## src/rtl/byte_lane_reader.sv

```systemverilog
`default_nettype none
// ============================================================================
//  Module      : byte_lane_reader
//  Description : Single-outstanding load path between the processor and a
//                24-bit data memory. Fetches one word, extracts the byte
//                chosen by a one-hot 3-bit byte enable and returns it
//                right-aligned on an 18-bit bus. Illegal enables return an
//                error response without touching memory.
//  Options     : BYTE_READ_SIGN_EXT_EN - defined: signed load (bit 7 of the
//                byte replicated into bits 17:8); undefined: zero-extended.
//  Revision    : 1.0 - initial release
// ============================================================================
module byte_lane_reader #(
    parameter int ADDR_W  = 16,
    parameter int MEM_LAT = 1
) (
    input  logic              clk,
    input  logic              rst,
    input  logic              req_valid,
    output logic              req_ready,
    input  logic [ADDR_W-1:0] req_addr,
    input  logic [2:0]        req_byteena,
    output logic              mem_rd_en,
    output logic [ADDR_W-1:0] mem_addr,
    input  logic [23:0]       mem_rdata,
    output logic              resp_valid,
    input  logic              resp_ready,
    output logic [17:0]       resp_data,
    output logic              resp_err
);

    // Latency counter start value; MEM_LAT is limited to 1..7.
    localparam logic [2:0] c_lat_init = 3'(MEM_LAT);

    typedef enum logic [1:0] {
        S_IDLE  = 2'd0,
        S_ISSUE = 2'd1,
        S_WAIT  = 2'd2,
        S_RESP  = 2'd3
    } state_t;

    state_t              state_q, state_d;
    logic [ADDR_W-1:0]   addr_q,  addr_d;
    logic [2:0]          be_q,    be_d;
    logic [2:0]          cnt_q,   cnt_d;
    logic [17:0]         data_q,  data_d;
    logic                err_q,   err_d;

    logic                be_legal;
    logic [7:0]          sel_byte;
    logic [9:0]          ext_bits;

    // Exactly one lane bit set is the only legal enable pattern.
    assign be_legal = (req_byteena == 3'b001) ||
                      (req_byteena == 3'b010) ||
                      (req_byteena == 3'b100);

    // Lane mux driven by the latched enable; only meaningful in the capture cycle.
    always_comb begin
        sel_byte = mem_rdata[7:0];
        case (be_q)
            3'b100:  sel_byte = mem_rdata[23:16];
            3'b010:  sel_byte = mem_rdata[15:8];
            default: sel_byte = mem_rdata[7:0];
        endcase
    end

`ifdef BYTE_READ_SIGN_EXT_EN
    assign ext_bits = {10{sel_byte[7]}};
`else
    assign ext_bits = 10'd0;
`endif

    // State and datapath registers; reset wins over everything, mid-flight included.
    always_ff @(posedge clk) begin
        if (rst) begin
            state_q <= S_IDLE;
            addr_q  <= '0;
            be_q    <= 3'd0;
            cnt_q   <= 3'd0;
            data_q  <= 18'd0;
            err_q   <= 1'b0;
        end else begin
            state_q <= state_d;
            addr_q  <= addr_d;
            be_q    <= be_d;
            cnt_q   <= cnt_d;
            data_q  <= data_d;
            err_q   <= err_d;
        end
    end

    // Next-state logic: accept, issue the read, count down the latency, respond.
    always_comb begin
        state_d = state_q;
        addr_d  = addr_q;
        be_d    = be_q;
        cnt_d   = cnt_q;
        data_d  = data_q;
        err_d   = err_q;
        case (state_q)
            S_IDLE: begin
                if (req_valid) begin
                    be_d = req_byteena;
                    if (be_legal) begin
                        // Address only moves for real reads so mem_addr holds otherwise.
                        addr_d  = req_addr;
                        state_d = S_ISSUE;
                    end else begin
                        data_d  = 18'd0;
                        err_d   = 1'b1;
                        state_d = S_RESP;
                    end
                end
            end
            S_ISSUE: begin
                cnt_d   = c_lat_init;
                state_d = S_WAIT;
            end
            S_WAIT: begin
                if (cnt_q == 3'd1) begin
                    data_d  = {ext_bits, sel_byte};
                    err_d   = 1'b0;
                    state_d = S_RESP;
                end else begin
                    cnt_d = cnt_q - 3'd1;
                end
            end
            S_RESP: begin
                if (resp_ready) begin
                    state_d = S_IDLE;
                end
            end
            default: state_d = S_IDLE;
        endcase
    end

    assign req_ready  = (state_q == S_IDLE) && !rst;
    assign mem_rd_en  = (state_q == S_ISSUE);
    assign mem_addr   = addr_q;
    assign resp_valid = (state_q == S_RESP);
    assign resp_data  = data_q;
    assign resp_err   = err_q;

endmodule
`default_nettype wire

```

## config.mk

```make
export PLATFORM = asap7
export DESIGN_NAME = byte_lane_reader
export DESIGN_NICKNAME = d
export VERILOG_FILES = /design/src/rtl/byte_lane_reader.sv
export SDC_FILE = /design/constraint.sdc
export NUM_CORES = 1
export LEC_CHECK = 0
export ABC_AREA = 1
export BUFFER_PORTS_ARGS = -buffer_cell BUFx2_ASAP7_75t_R
export CORE_ASPECT_RATIO = 1.1
export CORE_MARGIN = 0.75
export CORE_UTILIZATION = 55
export CORNER = TC
export DETAILED_ROUTE_END_ITERATION = 16
export PLACE_DENSITY = 0.86
export SYNTH_ARGS = -nofsm -noshare
export SYNTH_HDL_FRONTEND = slang
export SYNTH_SLANG_ARGS = --single-unit
```

## constraint.sdc

```tcl
# times in ps, capacitances in fF
create_clock -name clk -period 570 [get_ports clk]
set_input_delay 171 -clock clk [delete_from_list [all_inputs] [get_ports clk]]
set_output_delay 171 -clock clk [all_outputs]
set_load 2 [all_outputs]
```

# Yosys cells after proc, flatten, opt, wreduce, memory -nomap -nowiden
# Index checks and enable logic that the tools add are counted.
# classes
muxes	16
reduce_logical	12
n_eq_ne	14
addsub	1
# ops
cell	count
18-bit 2-to-1 mux	3
18-bit one-hot mux with 2 select lines	1
8-bit one-hot mux with 2 select lines	1
2-bit 2-to-1 mux	4
2-bit != test (second input constant)	4
2-bit one-hot mux with 4 select lines	1
3-bit by 1-bit equality test with 1-bit output (second input constant)	2
3-bit by 2-bit equality test with 1-bit output (second input constant)	2
3-bit equality test (second input constant)	2
3-bit one-hot mux with 2 select lines	1
3-bit AND reduction	2
2-bit equality test (second input constant)	2
2-bit AND reduction	2
4-bit AND reduction	1
2-bit nonzero test	2
1-bit 2-to-1 mux	3
3-bit 2-to-1 mux	1
3-bit by 1-bit subtractor with 3-bit output (second input constant)	1
2-bit by 1-bit equality test with 1-bit output (second input constant)	1
2-bit logical NOT	1
1-bit logical OR	2
2-bit by 1-bit != test with 1-bit output (second input constant)	1
1-bit one-hot mux with 2 select lines	1
1-bit logical AND	1
1-bit logical NOT	1
# totals
input_bits	47
out_inout_bits	38
wordCells	49
reg_bits	43

# Longest topological paths before layout
# Gate-level depths: netlist of the first run.
# logic_depth
depth_word	6
ltp_mapped	9
depth_no_buf	8

# Least setup slack after synthesis of the first run
# No wires, ideal clock.
# synth_path
path_kind	input to output
from	in rst
to	out req_ready
cell_stages	3
required_time_ps	399.0
setup_slack_ps	137.4
n_path_buf	2
arrival_time_ps	261.6
path_cell_list	BUFx2 > BUFx2 > NOR2x1
# synth_between
elab_chain_cells	2
# synth_lines
element	line_no	text
start, declared	18	input logic rst,
1-bit logical NOT	138	assign req_ready = (state_q == S_IDLE) && !rst;
1-bit logical AND	138	
end, declared	20	output logic req_ready,
# Every way passes these cells.

# Worst setup path after layout of the first run
# layout_path
from	reg state_q[0]
to	out req_ready
# layout_between
elab_chain_cells	2
# layout_lines
element	line_no	text
start, declared	42	state_t state_q, state_d;
start signal, assigned	84	state_q <= state_d;
2-bit logical NOT	138	
1-bit logical AND	138	
# Every way passes these cells.

==> results of run 1 <==
[cells by family (layout without fill, tap and decap cells)]
| kind of cell | count (synthesis) | count (layout) | share of synthesized area |
|---|---|---|---|
| AOI/OAI and AO/OA | 78 | 78 | 0.302 |
| buffers and inverters | 77 | 137 | 0.150 |
| DFF | 33 | 33 | 0.323 |
| other | 1 | 10 | 0.00147 |
| and+or+nand+nor | 59 | 59 | 0.224 |
[synthesized netlist by cell type (2+ instances only)]
| master | count |
|---|---|
| BUFx3 | 4 |
| OA211x2 | 4 |
| NAND2x1 | 12 |
| OA21x2 | 18 |
| OR3x1 | 3 |
| NOR2x2 | 2 |
| INVx3 | 3 |
| NAND2x2 | 3 |
| OAI21x1 | 14 |
| NOR2x1 | 22 |
| NOR3x1 | 2 |
| INVx1 | 49 |
| NAND3x1 | 12 |
| BUFx6f | 3 |
| AOI21x1 | 34 |
| BUFx2 | 16 |
| DFFHQNx1 | 33 |
| AOI22x1 | 7 |
[power breakdown]
group          switching (µW)  internal [µW]  leakage (µW)
Combinational             102           62.4        0.0200
Clock                    22.5           22.6      0.000921
Sequential               16.6            101       0.00739
Total                     141            186        0.0283
[through the flow]
| stage | power (µW) | util | worst slack (ps) | instance area (µm²) | hold slack, ps |
|---|---|---|---|---|---|
| global placement | 285 | 0.672 | 176 | 35.4 | 63.8 |
| CTS | 329 | 0.687 | 164 | 36.2 | 64.0 |
| detailed placement | 287 | 0.672 | 175 | 35.4 | 63.9 |
| finish | 328 | 0.687 | 166 | 36.2 | 63.8 |
| floorplan | 261 | - | 137 | 30.2 | 70.6 |
| global route | 341 | 0.687 | 155 | 36.2 | 66.7 |
[state kept, by name, summed over array words and instances (netlist names)]
signal and cells:
be_q 3, cnt_q 3, mem_addr 16, resp_data 8, resp_err 1, state_q 2
[cell type report]
| type | count | area [µm²] | area share |
|---|---|---|---|
| Clock buffer | 8 | 0.802 | 0.0222 |
| Inverter | 53 | 2.42 | 0.0669 |
| Multi-Input combinational cell | 137 | 15.7 | 0.434 |
| Sequential cell | 33 | 9.62 | 0.266 |
| Tap cell | 56 | 1.63 | 0.0451 |
| Tie cell | 10 | 0.437 | 0.0121 |
| Timing Repair Buffer | 76 | 5.57 | 0.154 |
[worst min-delay path: stages (launching register included)]
cell and delay, ps:
DFFHQNx1 51, INVx1 11, OAI21x1 9, AOI21x1 9
[worst max-delay path by stage]
stage	depth (start not counted)	endpoint	startpoint
finish	3	req_ready	state_q[0]
detailed placement	3	req_ready	rst
CTS	3	req_ready	state_q[0]
floorplan	3	req_ready	rst
global route	3	req_ready	state_q[0]
global placement	3	req_ready	rst
[routing by layer]
metal / wire [µm] / up-vias
M7: 0 / -
M3: 222 / 111
M1: - / 898
M2: 176 / 1058
M5: 53 / 0
M4: 36 / 70
M6: 0 / 0
[cells in the final DEF, fill, tap and decap left out, drive strengths merged]
| master | count |
|---|---|
| AND2 | 1 |
| TIELO | 10 |
| OA211 | 4 |
| AO21 | 1 |
| NAND3 | 13 |
| NOR2 | 24 |
| NAND2 | 15 |
| DFFHQN | 33 |
| OA21 | 18 |
| AOI22 | 7 |
| AOI21 | 34 |
| INV | 53 |
| OAI21 | 14 |
| NOR3 | 2 |
| BUF | 84 |
| OR3 | 3 |
| AND3 | 1 |
==> implementation parameters, run 1 <==
Parameter                              Value

Global routing
  Global-route track usage on M3    0.153
  Wire length of the first global-routing pass    848 µm
  Layer with the highest usage after global routing    M2
  Maximum number of pins on one net before global-route repair    33
  M2 GRT Util    0.173
  Number of global-route vias before repair    2169
  Global-route M4 utilization    0.0336
  Overflow after GRT    0
  Global-route total usage across every layer    0.0844

Critical path
  Delay of the slowest critical-path stage    95 ps
  Cells traversed along the worst timing path    NAND2x2 -> NOR2x1 -> BUFx2
  Cell type of the slowest stage on the worst timing path    DFFHQNx1
  Startpoint of the worst register-to-register path    state_q[0]
  Sort of element at the start of the critical path    register
  Crit path max-delay family    flip-flops
  Required arrival time at the worst endpoint    399 ps
  Crit Path Class    reg -> out
  Largest driver fanout on the critical path    7
  Register-to-Register Setup Slack    266 ps
  Type of element capturing the critical path    primary output
  FF-to-FF path depth    7
  Critical Path AT    233 ps
  End of the worst register-to-register path    mem_addr[5]
  Worst path bufs/invs    1

Placement
  Total instance count after detailed placement    365
  DPL Wire Length    405 µm
  Quantity of I/O buffers inserted on ports    74
  Placer congestion estimate    0.552

CTS
  CTS clock-pin slew for the worst setup and hold paths    30 ps
  CTS Root Cell    BUFx2
  Post_cts resized    0
  TritonCTS clock tree    done
  Post-cts hold buffer count    0
  Post-CTS repair timing setup buffer count    0
  CTS Buf Count    5
  Clock latency on the worst-skew pair    51 ps
  H-tree levels    2
  Clk buf depth    2
  Clock tree sinks    33

Route
  First-iteration detailed-routing DRC count    33
  Final antenna-violating net count    0
  Avg Vias per Cell    5.73
  DRC violation count after routing    0
  Routed vias    2137
  DR pass1 iterations    2
  Routed Wire Length    489 µm
  Wire length per cell after detailed routing    1.31 µm

Synth
  Number of distinct standard cells referenced by the synthesized netlist    25
  Number of flip-flops and latches in the synthesized netlist    33
  Post-synthesis cell area    29.8 µm²
  Library cell occupying the most area in the post-synthesis netlist    DFFHQNx1
  Synth async-reset ratio    0
  Yosys warnings    1
  Average cell area after synthesis    0.120 µm²
  Top-area cell type share of the netlist area    0.323
  Top flip-flop cell by instance count after synthesis    DFFHQNx1
  Sequential area share after synthesis    0.323
  Leading post-synthesis cells by cell area    DFFHQNx1, AOI21x1, INVx1
  Gate Count Post-Synth    248

Final layout
  Ratio of cells with drive above 1 in the final layout    0.369
  Filler cell count    288
  Post-layout instance count excluding filler cells    373
  Number of nets at the end of the flow    363
  Area added between synthesis and finish    21.3%
  Antenna diode instance count    0

STA
  Setup clock skew after layout    4.79 ps
  Final worst-path cycle share    0.709
  Worst Tran Pin Value    127 ps
  Final Slew Violations    0
  Final Hold Violating Endpoints    0
  Setup violators final    0
  RSZ-0062 raised after global routing    false
  Final TNS setup    0 ps
  Final Critical Period    404 ps
  Peak clock frequency supported by timing    2480 MHz
  Worst max-slew margin expressed relative to the limit    0.604

Floorplan
  I/O pins    85
  Starting density of the core    0.566
  Chip height    9.22 µm
  Horizontal extent of the die    8.52 µm
  Die Area    78.6 µm²
  Rows    28
  Core box area    52.7 µm²

Run
  Max Cap Viol    0

Power and ir drop
  Maximum VDD drop    2.48 mV
  Pwr dens    9060 mW/mm²
  Static leakage    0.0283 µW

Run status
  Result of the run    complete, no violations

Min path
  Worst min-delay path endpoint    resp_err
  Start point of the worst min-delay path    resp_err
  WHS Path Cells    3
  Hold Crit Class    reg -> reg
Note: power is estimated with default switching activity, not from simulation.
==> inputs of run 2 (changes only) <==
--- a/config.mk
+++ b/config.mk
@@ -9,10 +9,10 @@
 export BUFFER_PORTS_ARGS = -buffer_cell BUFx2_ASAP7_75t_R
 export CORE_ASPECT_RATIO = 1.1
 export CORE_MARGIN = 0.75
-export CORE_UTILIZATION = 55
+export CORE_UTILIZATION = 51
 export CORNER = TC
 export DETAILED_ROUTE_END_ITERATION = 16
-export PLACE_DENSITY = 0.86
+export PLACE_DENSITY = 0.81
 export SYNTH_ARGS = -nofsm -noshare
 export SYNTH_HDL_FRONTEND = slang
 export SYNTH_SLANG_ARGS = --single-unit
==> constraint.sdc (replaced) <==
# times in ps, capacitances in fF
create_clock -name clk -period 399 [get_ports clk]
set_input_delay 119.7 -clock clk [delete_from_list [all_inputs] [get_ports clk]]
set_output_delay 119.7 -clock clk [all_outputs]
set_load 2 [all_outputs]
==> implementation parameters, run 2 (synthesis gave the netlist of run 1 again) <==
Parameter                              Value

Critical path
  Required arrival time at the worst endpoint    279 ps (-120 ps)
  Startpoint of the worst register-to-register path    state_q[0]
  Type of element capturing the critical path    primary output
  Largest driver fanout on the critical path    7 (unchanged)
  Critical Path AT    235 ps (+2 ps)
  Crit Path Class    reg -> out
  End of the worst register-to-register path    mem_addr[7]
  Sort of element at the start of the critical path    register
  FF-to-FF path depth    7 (unchanged)
  Register-to-Register Setup Slack    94 ps (-172 ps)

STA
  Final Hold Violating Endpoints    0 (unchanged)
  Final TNS setup    0 ps (unchanged)
  Setup clock skew after layout    4.90 ps (+0.117 ps)
  Final worst-path cycle share    0.888
  Final Slew Violations    0 (unchanged)
  Final Critical Period    354 ps
  RSZ-0062 raised after global routing    false
  Worst max-slew margin expressed relative to the limit    0.609 (+0.00454)
  Peak clock frequency supported by timing    2820 MHz
  Worst Tran Pin Value    125 ps (-1.45 ps)
  Setup violators final    0 (unchanged)
  Hold slack final    64.6 ps (+0.831 ps)

Global routing
  Overflow after GRT    0 (unchanged)
  Number of global-route vias before repair    2173 (+0.18%)
  Wire length of the first global-routing pass    845 µm (-0.35%)
  Global-route total usage across every layer    0.0784 (-0.00601)
  Maximum number of pins on one net before global-route repair    33 (unchanged)

Final layout
  Most frequent cells in the layout    BUFx2, INVx1, AOI21x1
  Filler cell count    326 (+13%)
  Area taken by multi-input logic gates    15.7 µm² (unchanged)
  Area added between synthesis and finish    22.1%
  Summed area of non-filler cells in the final layout    36.4 µm² (+0.69%)
  Post-layout instance count excluding filler cells    375 (+0.54%)
  Sequential Area    9.62 µm² (unchanged)
  Number of flip-flops under the largest register name    16 (unchanged)
  Most common library cell in the layout ignoring fill and taps    BUFx2
  Number of nets at the end of the flow    363 (unchanged)
  Antenna diode instance count    0 (unchanged)
  Ratio of cells with drive above 1 in the final layout    0.369 (unchanged)

Route
  Final antenna-violating net count    0 (unchanged)
  Routed length on M4    31 µm (-14%)
  Top routing layer in use    M5
  DRC violation count after routing    0 (unchanged)
  Wire length per cell after detailed routing    1.33 µm (+1.5%)
  Routed vias    2134 (-0.14%)
  Amount of wire on M3 after detailed routing    235 µm (+5.9%)
  First-iteration detailed-routing DRC count    12 (-64%)
  DR pass1 iterations    2 (unchanged)
  Avg Vias per Cell    5.69 (-0.67%)
  Routed length on M2    183 µm (+4.0%)
  Routed Wire Length    499 µm (+2.0%)

CTS
  Clock latency on the worst-skew pair    52 ps (about the same)
  CTS Buf Count    5 (unchanged)
  H-tree levels    2 (unchanged)
  Post_cts resized    0 (unchanged)
  Post-CTS repair timing setup buffer count    0 (unchanged)
  Post-cts hold buffer count    0 (unchanged)
  Clk buf depth    2 (unchanged)
  CTS clock-pin slew for the worst setup and hold paths    33 ps (+3 ps)
  TritonCTS clock tree    done
  CTS Root Cell    BUFx2
  Clock tree sinks    33 (unchanged)

Placement
  DPL Wire Length    419 µm (+3.3%)
  Placer congestion estimate    0.537 (-2.7%)
  Total instance count after detailed placement    367 (+0.55%)
  Area of placed instances    35.4 µm² (+0.16%)
  Quantity of I/O buffers inserted on ports    74 (unchanged)

Floorplan
  Rows    29 (+3.6%)
  Chip height    9.52 µm (+3.2%)
  Starting density of the core    0.527 (-0.0399)
  Horizontal extent of the die    8.79 µm (+3.2%)
  Die Area    83.7 µm² (+6.5%)
  I/O pins    85 (unchanged)
  Core box area    56.7 µm² (+7.6%)

Power and ir drop
  Maximum VDD drop    3.29 mV (+33%)
  Total power    481 µW (+47%)
  Static leakage    0.0287 µW (+1.2%)
  Pwr dens    13200 mW/mm² (+46%)

Min path
  Worst min-delay path endpoint    resp_data[3]
  WHS Path Cells    3 (unchanged)
  Start point of the worst min-delay path    resp_data[3]
  Hold Crit Class    reg -> reg

Run status
  Result of the run    complete, no violations

Run
  Max Cap Viol    0 (unchanged)
run 2: changes by cell type in the layout (fill, tap and decap cells not counted), sizes merged:
cell	before	now
BUF	84	83
INV	53	54
run 2: worst max-delay path, stage by stage (launching register included):
cell and delay [ps]:
DFFHQNx1 97, NAND2x2 46, NOR2x1 16, BUFx2 24
run 2: how the worst max path moves through the flow:
stage	startpoint	endpoint	slack, ps
4_1_cts	state_q[0]	req_ready	42
6_report	state_q[0]	req_ready	45
5_1_grt	state_q[0]	req_ready	33
2_1_floorplan	rst	req_ready	69
3_5_place_dp	rst	be_q[1]	58
3_3_place_gp	rst	be_q[1]	61
run 2: metrics by stage:
stage / setup slack [ps] / util
finish: 44.5 / 0.643
global route: 33.0 / 0.643
CTS: 42.2 / 0.643
detailed placement: 57.7 / 0.625
global placement: 60.7 / 0.625
floorplan: 69.0 / -
run 2: layer usage:
metal	vias to the layer above	GRT usage
M7	-	0
M6	0	0
M5	0	0.0421
M4	71	0.0331
M3	113	0.156
M2	1052	0.153
M1	898	-
run 2: final cells by class:
type | instances | area share
clock buffer | 7 | 0.0252
clock inverter | 1 | 0.00200
inverter | 53 | 0.0665
multi-input combinational | 137 | 0.431
sequential | 33 | 0.264
tap | 58 | 0.0464
tie | 10 | 0.0120
timing repair buffer | 76 | 0.153
run 2: power breakdown:
| group | switching [µW] | leakage [µW] | internal (µW) | total (µW) |
|---|---|---|---|---|
| Combinational | 146 | 0.0200 | 89.2 | 235 |
| Clock | 34.6 | 0.00127 | 43.1 | 77.8 |
| Sequential | 23.6 | 0.00739 | 145 | 169 |
| Total | 204 | 0.0287 | 277 | 481 |
==> inputs of run 3 (changes only) <==
--- a/config.mk
+++ b/config.mk
@@ -5,14 +5,14 @@
 export SDC_FILE = /design/constraint.sdc
 export NUM_CORES = 1
 export LEC_CHECK = 0
-export ABC_AREA = 1
 export BUFFER_PORTS_ARGS = -buffer_cell BUFx2_ASAP7_75t_R
+export CAP_MARGIN = 10
 export CORE_ASPECT_RATIO = 1.1
 export CORE_MARGIN = 0.75
 export CORE_UTILIZATION = 51
 export CORNER = TC
 export DETAILED_ROUTE_END_ITERATION = 16
-export PLACE_DENSITY = 0.81
+export PLACE_DENSITY = 0.8
 export SYNTH_ARGS = -nofsm -noshare
 export SYNTH_HDL_FRONTEND = slang
 export SYNTH_SLANG_ARGS = --single-unit
==> implementation parameters, run 3 <==
Parameter                              Value

Floorplan
  Die Area    85.9 µm² (+2.6%)
  Core box area    57.9 µm² (+2.2%)
  I/O pins    85 (unchanged)
  Starting density of the core    0.531 (+0.00482)
  Horizontal extent of the die    8.91 µm (+1.3%)
  Chip height    9.65 µm (+1.3%)
  Rows    29 (unchanged)

Route
  First-iteration detailed-routing DRC count    52 (+40)
  Wire length per cell after detailed routing    1.65 µm (+24%)
  Avg Vias per Cell    6.45 (+13%)
  DRC violation count after routing    0 (unchanged)
  Final antenna-violating net count    0 (unchanged)
  Routed vias    2375 (+11%)
  Routed Wire Length    606 µm (+21%)
  DR pass1 iterations    3 (+1)

Global routing
  Wire length of the first global-routing pass    969 µm (+15%)
  Maximum number of pins on one net before global-route repair    24 (-27%)
  Global-route total usage across every layer    0.0885 (+0.0101)
  Overflow after GRT    0 (unchanged)
  Number of global-route vias before repair    2325 (+7.0%)

CTS
  CTS clock-pin slew for the worst setup and hold paths    31 ps (-2 ps)
  Post_cts resized    0 (unchanged)
  TritonCTS clock tree    done
  CTS Buf Count    5 (unchanged)
  Clock tree sinks    33 (unchanged)
  CTS Root Cell    BUFx2
  Post-cts hold buffer count    0 (unchanged)
  Clk buf depth    2 (unchanged)
  Clock latency on the worst-skew pair    53 ps (+2 ps)
  Post-CTS repair timing setup buffer count    0 (unchanged)
  H-tree levels    2 (unchanged)

Synth
  Top-area cell type share of the netlist area    0.313 (-0.00993)
  Most common cell in the synthesized netlist    INVx1
  Number of distinct standard cells referenced by the synthesized netlist    29 (+16%)
  Gate Count Post-Synth    243 (-2.0%)
  Library cell occupying the most area in the post-synthesis netlist    DFFHQNx1
  Leading post-synthesis cells by cell area    DFFHQNx1, OA211x2, AO31x2
  Number of flip-flops and latches in the synthesized netlist    33 (unchanged)
  Most frequent cells after synthesis    INVx1, DFFHQNx1, OA211x2, BUFx2, AO21x1
  Post-synthesis cell area    30.8 µm² (+3.2%)
  Yosys warnings    1 (unchanged)
  Top flip-flop cell by instance count after synthesis    DFFHQNx1
  Average cell area after synthesis    0.127 µm² (+5.3%)
  Sequential area share after synthesis    0.313 (-0.00993)
  Synth async-reset ratio    0 (unchanged)

STA
  Final Critical Period    342 ps (-12.2 ps)
  Peak clock frequency supported by timing    2920 MHz (+3.6%)
  Setup violators final    0 (unchanged)
  Final Slew Violations    0 (unchanged)
  Worst max-slew margin expressed relative to the limit    0.610 (+0.000861)
  Final TNS setup    0 ps (unchanged)
  RSZ-0062 raised after global routing    false
  Final worst-path cycle share    0.858 (-0.0306)
  Setup clock skew after layout    5.95 ps (+1.05 ps)
  Worst Tran Pin Value    125 ps (-0.275 ps)
  Final Hold Violating Endpoints    0 (unchanged)

Power and ir drop
  Maximum VDD drop    2.51 mV (-24%)
  Pwr dens    9400 mW/mm² (-29%)
  Static leakage    0.0317 µW (+11%)

Final layout
  Number of flip-flops under the largest register name    16 (unchanged)
  Ratio of cells with drive above 1 in the final layout    0.484 (+0.115)
  Area added between synthesis and finish    20.2%
  Summed area of non-filler cells in the final layout    37.0 µm² (+1.6%)
  Antenna diode instance count    0 (unchanged)
  Filler cell count    323 (-0.92%)
  Number of nets at the end of the flow    356 (-1.9%)
  Most common library cell in the layout ignoring fill and taps    BUFx2
  Most frequent cells in the layout    BUFx2, INVx1, DFFHQNx1

Critical path
  Sort of element at the start of the critical path    register
  Crit path max-delay family    flip-flops
  Register-to-Register Setup Slack    93 ps (about the same)
  Delay of the slowest critical-path stage    91 ps (-5 ps)
  Cells traversed along the worst timing path    AND2x4 -> AND2x2 -> BUFx2
  Type of element capturing the critical path    primary output
  Startpoint of the worst register-to-register path    state_q[0]
  FF-to-FF path depth    5 (-2)
  Critical path launch point    state_q[0]
  End of the worst register-to-register path    mem_addr[10]
  Endpoint of the worst setup timing path    req_ready
  Largest driver fanout on the critical path    10 (+3)
  Cell type of the slowest stage on the worst timing path    DFFHQNx1
  Critical Path AT    223 ps (-12 ps)
  Worst path bufs/invs    1 (unchanged)
  Crit Path Class    reg -> out
  Number of logic stages on the critical path including buffering    3 (unchanged)
  Required arrival time at the worst endpoint    279 ps (about the same)

Run
  Max Cap Viol    0 (unchanged)

Run status
  Result of the run    complete, no violations

Min path
  Hold Crit Class    reg -> reg

Placement
  Placer congestion estimate    0.536 (-0.17%)
  Area of placed instances    36.0 µm² (+1.6%)
  DPL Wire Length    456 µm (+8.8%)
  Quantity of I/O buffers inserted on ports    74 (unchanged)
-- run 3: cell types whose count changed after synthesis, sizes merged, moves of 13 or more --
cell and change:
NOR2 -14, AOI21 -32, OA211 +26, NAND3 -13, INV -18, AND4 +16, AO21 +19
-- run 3: worst register-to-register path: cells and delay by family, from the launching register on --
kind | cells | stage delay [ps]
DFF | 1 | 88
and+or+nand+nor | 1 | 40
AOI/OAI and AO/OA | 3 | 134
buffers and inverters | 1 | 46
-- run 3: worst min-delay path by stage --
| stage | from | cells past startpoint | endpoint | slack, ps |
|---|---|---|---|---|
| after floorplan | resp_err | 2 | resp_err | 67 |
| after global placement | resp_err | 2 | resp_err | 69 |
| after detailed placement | resp_err | 2 | resp_err | 68 |
| after CTS | resp_err | 2 | resp_err | 68 |
| after global routing | resp_err | 2 | resp_err | 69 |
| final | resp_err | 2 | resp_err | 68 |
-- run 3: layout make-up --
| cell class | instances | area [µm²] | area share |
|---|---|---|---|
| clock buffer | 7 | 0.919 | 0.0248 |
| clock inverter | 1 | 0.0729 | 0.00197 |
| inverter | 35 | 1.53 | 0.0414 |
| multi-input combinational | 144 | 16.8 | 0.454 |
| sequential | 33 | 9.62 | 0.260 |
| tap | 58 | 1.69 | 0.0457 |
| tie | 10 | 0.437 | 0.0118 |
| timing repair buffer | 80 | 5.92 | 0.160 |
-- run 3: cell families after synthesis --
group | count (synthesis) | synth area share
simple gates | 64 | 0.205
buf+inv | 65 | 0.140
flops | 33 | 0.313
other cells | 1 | 0.00142
compound gates | 79 | 0.336
xor+xnor | 1 | 0.00521
-- run 3: report_power, final --
group / internal, µW / switching (µW) / leakage [µW]
logic: 64.5 / 71.7 / 0.0231
registers: 118 / 14.0 / 0.00736
clock network: 43.1 / 36.0 / 0.00127
total: 226 / 122 / 0.0317
-- run 3: metal layers --
| layer | wire length (µm) | vias to the layer above | global-route usage |
|---|---|---|---|
| M7 | 0 | - | 0 |
| M2 | 217 | 1201 | 0.181 |
| M4 | 72 | 42 | 0.0497 |
| M1 | - | 977 | - |
| M6 | 0 | 0 | 0 |
| M5 | 31 | 0 | 0.0344 |
| M3 | 284 | 155 | 0.169 |
-- run 3: metrics by stage --
stage	util	setup slack (ps)	power (µW)	hold slack (ps)	std cells
finish	0.639	56.7	348	67.8	368
global route	0.639	46.3	357	69.2	368
CTS	0.639	54.8	347	67.6	368
detailed placement	0.622	50.7	273	68.4	360
global placement	0.622	50.8	271	68.8	360
floorplan	-	89.4	257	67.0	252
